==> src/rtl/muldiv_pkg.sv <==
// Shared constants and encodings for the iterative multiply/divide unit.
package muldiv_pkg;

  localparam int W     = 32;
  localparam int ITERS = 32;
  localparam int CNT_W = 6;

  typedef enum logic [1:0] {
    OP_MULT  = 2'b00,
    OP_MULTU = 2'b01,
    OP_DIV   = 2'b10,
    OP_DIVU  = 2'b11
  } op_t;

  typedef enum logic [1:0] {
    S_IDLE = 2'b00,
    S_CALC = 2'b01,
    S_FIX  = 2'b10
  } state_t;

  function automatic logic [W-1:0] neg(input logic [W-1:0] x);
    return ~x + 1'b1;
  endfunction

endpackage

==> src/rtl/muldiv_unit_adder.sv <==
// 32-bit carry-lookahead adder: 4-bit groups with lookahead between groups.
module muldiv_unit_adder
  import muldiv_pkg::*;
(
  input  logic [W-1:0] x,
  input  logic [W-1:0] y,
  input  logic         ci,
  output logic [W-1:0] sum,
  output logic         co
);

  logic [W-1:0] g;
  logic [W-1:0] p;

  assign g = x & y;
  assign p = x ^ y;

  always_comb begin
    logic cg;
    logic c;
    logic gg;
    logic gp;
    int   base;
    sum = '0;
    cg  = ci;
    for (int gi = 0; gi < W / 4; gi++) begin
      base = gi * 4;
      gg = g[base+3] | (p[base+3] & g[base+2]) | (p[base+3] & p[base+2] & g[base+1])
         | (p[base+3] & p[base+2] & p[base+1] & g[base]);
      gp = p[base+3] & p[base+2] & p[base+1] & p[base];
      c  = cg;
      for (int k = 0; k < 4; k++) begin
        sum[base+k] = p[base+k] ^ c;
        c = g[base+k] | (p[base+k] & c);
      end
      cg = gg | (gp & cg);
    end
    co = cg;
  end

endmodule

==> src/rtl/muldiv_unit.sv <==
// Iterative MULT/MULTU/DIV/DIVU with HI/LO: one shift-add or restoring-subtract step per cycle.
module muldiv_unit
  import muldiv_pkg::*;
#(
  parameter bit DIV0_SAT = 1'b1
) (
  input  logic         clk,
  input  logic         rst,
  input  logic         start,
  input  logic [1:0]   op,
  input  logic [W-1:0] a,
  input  logic [W-1:0] b,
  input  logic         flush,
  input  logic         hi_we,
  input  logic         lo_we,
  input  logic [W-1:0] wdata,
  output logic         busy,
  output logic         done,
  output logic         div0,
  output logic [W-1:0] hi,
  output logic [W-1:0] lo
);

  state_t             state, state_next;
  logic [CNT_W-1:0]   cnt;
  logic [1:0]         op_q;
  logic               sign_a, sign_b, div0_pend;
  logic [W-1:0]       acc_hi, acc_lo, opnd_b;

  logic               take_start, is_signed_in, commit;
  logic [W-1:0]       mag_a, mag_b;
  logic [W-1:0]       add_x, add_y, add_sum;
  logic               add_ci, add_co, no_borrow;
  logic [W-1:0]       fix_hi, fix_lo;
  logic [2*W-1:0]     prod;

  assign busy         = (state != S_IDLE);
  assign take_start   = (state == S_IDLE) && start && !flush;
  assign is_signed_in = ~op[0];
  assign mag_a        = (is_signed_in && a[W-1]) ? neg(a) : a;
  assign mag_b        = (is_signed_in && b[W-1]) ? neg(b) : b;
  assign commit       = (state == S_FIX) && !flush;

  // Divide shifts the next dividend bit into the partial remainder before subtracting.
  always_comb begin
    if (op_q[1]) begin
      add_x  = {acc_hi[W-2:0], acc_lo[W-1]};
      add_y  = ~opnd_b;
      add_ci = 1'b1;
    end else begin
      add_x  = acc_hi;
      add_y  = opnd_b;
      add_ci = 1'b0;
    end
  end

  muldiv_unit_adder u_adder (
    .x   (add_x),
    .y   (add_y),
    .ci  (add_ci),
    .sum (add_sum),
    .co  (add_co)
  );

  // The shifted-out remainder MSB makes the trial 33 bits wide.
  assign no_borrow = acc_hi[W-1] | add_co;

  always_comb begin
    state_next = state;
    case (state)
      S_IDLE: begin
        if (take_start) begin
          state_next = (op[1] && (b == '0)) ? S_FIX : S_CALC;
        end
      end
      S_CALC: begin
        if (flush) state_next = S_IDLE;
        else if (cnt == CNT_W'(ITERS - 1)) state_next = S_FIX;
      end
      S_FIX:   state_next = S_IDLE;
      default: state_next = S_IDLE;
    endcase
  end

  always_comb begin
    fix_hi = hi;
    fix_lo = lo;
    prod   = {acc_hi, acc_lo};
    if (!op_q[1]) begin
      if (sign_a ^ sign_b) prod = ~prod + 1'b1;
      fix_hi = prod[2*W-1:W];
      fix_lo = prod[W-1:0];
    end else if (div0_pend) begin
      if (DIV0_SAT) begin
        fix_lo = '1;
        fix_hi = sign_a ? neg(acc_lo) : acc_lo;
      end
    end else begin
      fix_lo = (sign_a ^ sign_b) ? neg(acc_lo) : acc_lo;
      fix_hi = sign_a ? neg(acc_hi) : acc_hi;
    end
  end

  always_ff @(posedge clk) begin
    if (rst) begin
      state     <= S_IDLE;
      cnt       <= '0;
      op_q      <= OP_MULT;
      sign_a    <= 1'b0;
      sign_b    <= 1'b0;
      div0_pend <= 1'b0;
      acc_hi    <= '0;
      acc_lo    <= '0;
      opnd_b    <= '0;
      done      <= 1'b0;
      div0      <= 1'b0;
      hi        <= '0;
      lo        <= '0;
    end else begin
      state <= state_next;
      done  <= commit;
      case (state)
        S_IDLE: begin
          if (take_start) begin
            op_q      <= op;
            sign_a    <= is_signed_in & a[W-1];
            sign_b    <= is_signed_in & b[W-1];
            div0_pend <= op[1] && (b == '0);
            acc_hi    <= '0;
            acc_lo    <= mag_a;
            opnd_b    <= mag_b;
            cnt       <= '0;
            div0      <= 1'b0;
          end else if (!start) begin
            if (hi_we) hi <= wdata;
            if (lo_we) lo <= wdata;
          end
        end
        S_CALC: begin
          if (!flush) begin
            cnt <= cnt + 1'b1;
            if (!op_q[1]) begin
              if (acc_lo[0]) {acc_hi, acc_lo} <= {add_co, add_sum, acc_lo[W-1:1]};
              else           {acc_hi, acc_lo} <= {1'b0, acc_hi, acc_lo[W-1:1]};
            end else begin
              acc_hi <= no_borrow ? add_sum : {acc_hi[W-2:0], acc_lo[W-1]};
              acc_lo <= {acc_lo[W-2:0], no_borrow};
            end
          end
        end
        S_FIX: begin
          if (commit) begin
            hi   <= fix_hi;
            lo   <= fix_lo;
            div0 <= div0_pend;
          end
        end
        default: ;
      endcase
    end
  end

endmodule

==> config.mk <==
export PLATFORM = asap7
export DESIGN_NAME = muldiv_unit
export DESIGN_NICKNAME = d
export VERILOG_FILES = /design/src/rtl/muldiv_pkg.sv /design/src/rtl/muldiv_unit_adder.sv /design/src/rtl/muldiv_unit.sv
export SDC_FILE = /design/constraint.sdc
export NUM_CORES = 1
export LEC_CHECK = 0
export ABC_CLOCK_PERIOD_IN_PS = 1145
export BUFFER_PORTS_ARGS = -buffer_cell BUFx2_ASAP7_75t_R
export CORE_ASPECT_RATIO = 0.75
export CORE_MARGIN = 1.5
export CORE_UTILIZATION = 62
export CORNER = WC
export CTS_BUF_LIST = BUFx8_ASAP7_75t_R
export DETAILED_ROUTE_END_ITERATION = 10
export GPL_TIMING_DRIVEN = 0
export PLACE_DENSITY_LB_ADDON = 0.3
export SLEW_MARGIN = 20
export SYNTH_ARGS = -nofsm -noshare
export SYNTH_HDL_FRONTEND = slang
export SYNTH_SLANG_ARGS = --single-unit
==> constraint.sdc <==
# times in ps, capacitances in fF
create_clock -name clk -period 1145 [get_ports clk]
set_clock_uncertainty 10 [all_clocks]
set_input_delay 57.25 -clock clk [delete_from_list [all_inputs] [get_ports clk]]
set_output_delay 57.25 -clock clk [all_outputs]
set_load 5 [all_outputs]
==> impl_metrics.ini <==
[worst_setup_path]
worst-path-max-fanout = 10
end_kind = flop
critPathMostFrequentCell = BUFx2
critPathMaxStageDelay_ps = 75
worst_ep_arrival_time_ps = 1196
cp.required_ps = 1208
r2r_cells = 21
path_class = reg -> reg
rrSetupSlack_ps = 13
crit-reg2reg-launch = op_q[1]$_SDFFE_PP0P_
cp_cell_sequence = BUFx2 -> INVx1 -> BUFx2 -> BUFx3 -> BUFx3 -> BUFx3 -> NOR2x1 -> AO221x1 -> AO221x1 -> AO21x1 -> FAx1 -> INVx1 -> FAx1 -> AO221x1 -> NAND3x1 -> BUFx2 -> BUFx2 -> AND2x2 -> OR3x1 -> OA21x2 -> OAI22x1
startpoint_type = flop
cp_slowest_cell = DFFHQNx1
r2r_end = acc_hi[4]$_SDFFE_PP0P_

[timing]
drv_slew = 0
setup_violations = 0
slew_headroom = 0.529
fin_tns_setup_ps = 0
hold_violations = 0
period_share = 0.989
timing.final.ws_setup_ps = 12.8
tightestPinTransition_ps = 151
fmax_mhz = 883
hold_slack_ps = 4.42
rsz0062_at_grt = no
fin_crit_ps = 1132

[min_path]
hold_path.class = in -> reg
min_path_cells = 3
min_from = wdata[25]
worst_hold_path.endpoint = hi[25]$_SDFFE_PP0P_

[drt]
ant_nets = 0
vias = 23100
wl_m4_um = 1850
via_per_inst = 9.04
routedLengthm2_um = 2470
wl_per_cell_um = 3.24
wl_um = 8280
post-route-drc-count = 0
drt-initial-drc-count = 656
wl_m3_um = 3590
first_pass_iters = 4

[clock_tree]
tritoncts = done
clockBufferDepth = 2
cts_buffers = 17
root_buffer = BUFx8
clk_pin_slew_ps = 29
numClockSinks = 174
cts_setup_buffers = 0
htreeDepth = 4
clk_latency_ps = 103

[placement]
port-buffer-count = 169
place_ws_ps = -82.0
gp_congestion = 0.701
dp_hpwl_um = 6500
dpl-instance-area_sq_um = 269

[yosys]
synth.area.top_cells = DFFHQNx1, AO21x1, XNOR2x2, BUFx2, OA211x2
yosys.area.top_type = DFFHQNx1
ys_types = 39
netlist_area_sq_um = 253
synth_flop_cell = DFFHQNx1
synth_top_cell_area_share = 0.200
synth.most_common_cell = BUFx2
yosys_warnings = 1
async_flop_share = 0
avgSynthCellArea_sq_um = 0.114
syn_inst = 2222
synth_fp_nets = 2349
synth_seq_cells = 174
synth_common_cells = BUFx2, AO21x1, DFFHQNx1, INVx1, NAND2x1
synth-seq-area-share = 0.200

[grt]
grt_pass1_vias = 19912
grt_max_degree = 20
grt_overflow = 0
grt_pass1_wl_um = 11800
track_usage = 0.179

[power]
p_switching_mw = 0.167
switching_share = 0.358
pwr-share-clk = 0.235
sequentialPowerShare = 0.342
leakage_nw = 3790
p_int_mw = 0.296
power.density_nw_per_um2 = 1700
combinationalPowerShare = 0.422
ir_drop_mv = 0.729

[layout]
fill_cells = 2200
post-route-util = 0.684
design_area_sq_um = 275
drive_gt1_frac = 0.484
area_growth_pct = 8.62
diodes = 0
fin_nets = 2541

[floorplan]
die-area_sq_um = 540
start_util = 0.629
ios = 171
rows = 64
die_width_um = 26.3
die_y_um = 20.5
core_area_sq_um = 402

[status]
status = completed

[job]
cap_violations = 0
[state kept, by name, indices dropped and copies added, names as in the netlist]
signal and count:
acc_hi 32, acc_lo 32, hi 32, lo 32, opnd_b 32, cnt 6, state 2, div0 1
div0_pend 1, done 1, op_q 1, sign_a 1, sign_b 1
[cells by family (layout without fill, tap and decap cells)]
family,Yosys count,in the layout,synth area share
xor gates and xnor gates,219,219,0.139
AOI/OAI and AO/OA,691,691,0.293
and+or+nand+nor,645,645,0.231
DFF,174,174,0.200
buffers and inverters,460,665,0.114
adders and majority gates,33,33,0.0237
[per-stage QoR]
step | instances | power, mW
6_report | 2555 | 0.466
3_5_place_dp | 2519 | 0.355
2_1_floorplan | 2222 | 0.319
4_1_cts | 2555 | 0.460
3_3_place_gp | 2519 | 0.353
5_1_grt | 2555 | 0.473
[repair_timing]
item,in CTS,in global routing
setup endpoints to repair,31,15
gates resized for setup,11,6
hold buffers,5,0
hold endpoints to repair,5,0
[worst max path at each step]
stage,start,end,slack (ps),cells after the start
finish,op_q[1]$_SDFFE_PP0P_,acc_hi[4]$_SDFFE_PP0P_,13,21
global placement,op_q[1]$_SDFFE_PP0P_,acc_hi[4]$_SDFFE_PP0P_,-76,20
CTS,op_q[1]$_SDFFE_PP0P_,acc_hi[4]$_SDFFE_PP0P_,7,21
floorplan,op_q[1]$_SDFFE_PP0P_,acc_hi[4]$_SDFFE_PP0P_,113,20
detailed placement,op_q[1]$_SDFFE_PP0P_,acc_hi[4]$_SDFFE_PP0P_,-82,20
global route,op_q[1]$_SDFFE_PP0P_,acc_hi[4]$_SDFFE_PP0P_,0.8,21
[area by class of cell]
cell class                 instances  area (sq um)  area share
multi-input combinational       1588           174       0.631
inverter                         167          7.32      0.0266
sequential                       174          50.7       0.185
clock inverter                    13          1.90     0.00689
timing repair buffer             174          12.7      0.0461
buffer                           292          21.7      0.0789
clock buffer                      19          3.32      0.0121
tap                              128          3.73      0.0136
[layout by cell type (no fill, tap or decap), types with 78 or more instances in the layout]
cell | Yosys | routed
OA211x2 | 131 | 131
OR3x1 | 81 | 81
OA21x2 | 131 | 131
NAND2x1 | 151 | 151
XOR2x2 | 80 | 80
XNOR2x2 | 139 | 139
DFFHQNx1 | 174 | 174
AO21x1 | 259 | 259
NOR2x1 | 78 | 78
AND2x2 | 129 | 129
BUFx2 | 285 | 442
INVx1 | 166 | 167
[power by group through the flow]
| stage | Combinational, mW | Clock, mW | Sequential (mW) |
|---|---|---|---|
| 3_5_place_dp | 0.191 | 0 | 0.164 |
| 2_1_floorplan | 0.156 | 0 | 0.163 |
| 4_1_cts | 0.192 | 0.108 | 0.159 |
| 3_3_place_gp | 0.189 | 0 | 0.164 |
| 5_1_grt | 0.201 | 0.113 | 0.160 |
| 6_report | 0.197 | 0.110 | 0.160 |
[worst max-delay path, delay by kind of cell, from the launching register on]
| family | cells | cell delay [ps] |
|---|---|---|
| and+or+nand+nor | 4 | 149 |
| adders and majority gates | 2 | 93 |
| AOI/OAI and AO/OA | 6 | 270 |
| buffers and inverters | 9 | 494 |
| DFF | 1 | 75 |
[layer usage]
metal / vias to the layer above / track usage / part of all wire
M7: - / 0 / 0
M6: 0 / 0.00513 / 0.0080
M5: 35 / 0.0394 / 0.037
M4: 418 / 0.116 / 0.22
M3: 2839 / 0.333 / 0.43
M2: 11881 / 0.388 / 0.30
M1: 7927 / - / -
No activity file was read; power rests on OpenSTA's default activity.
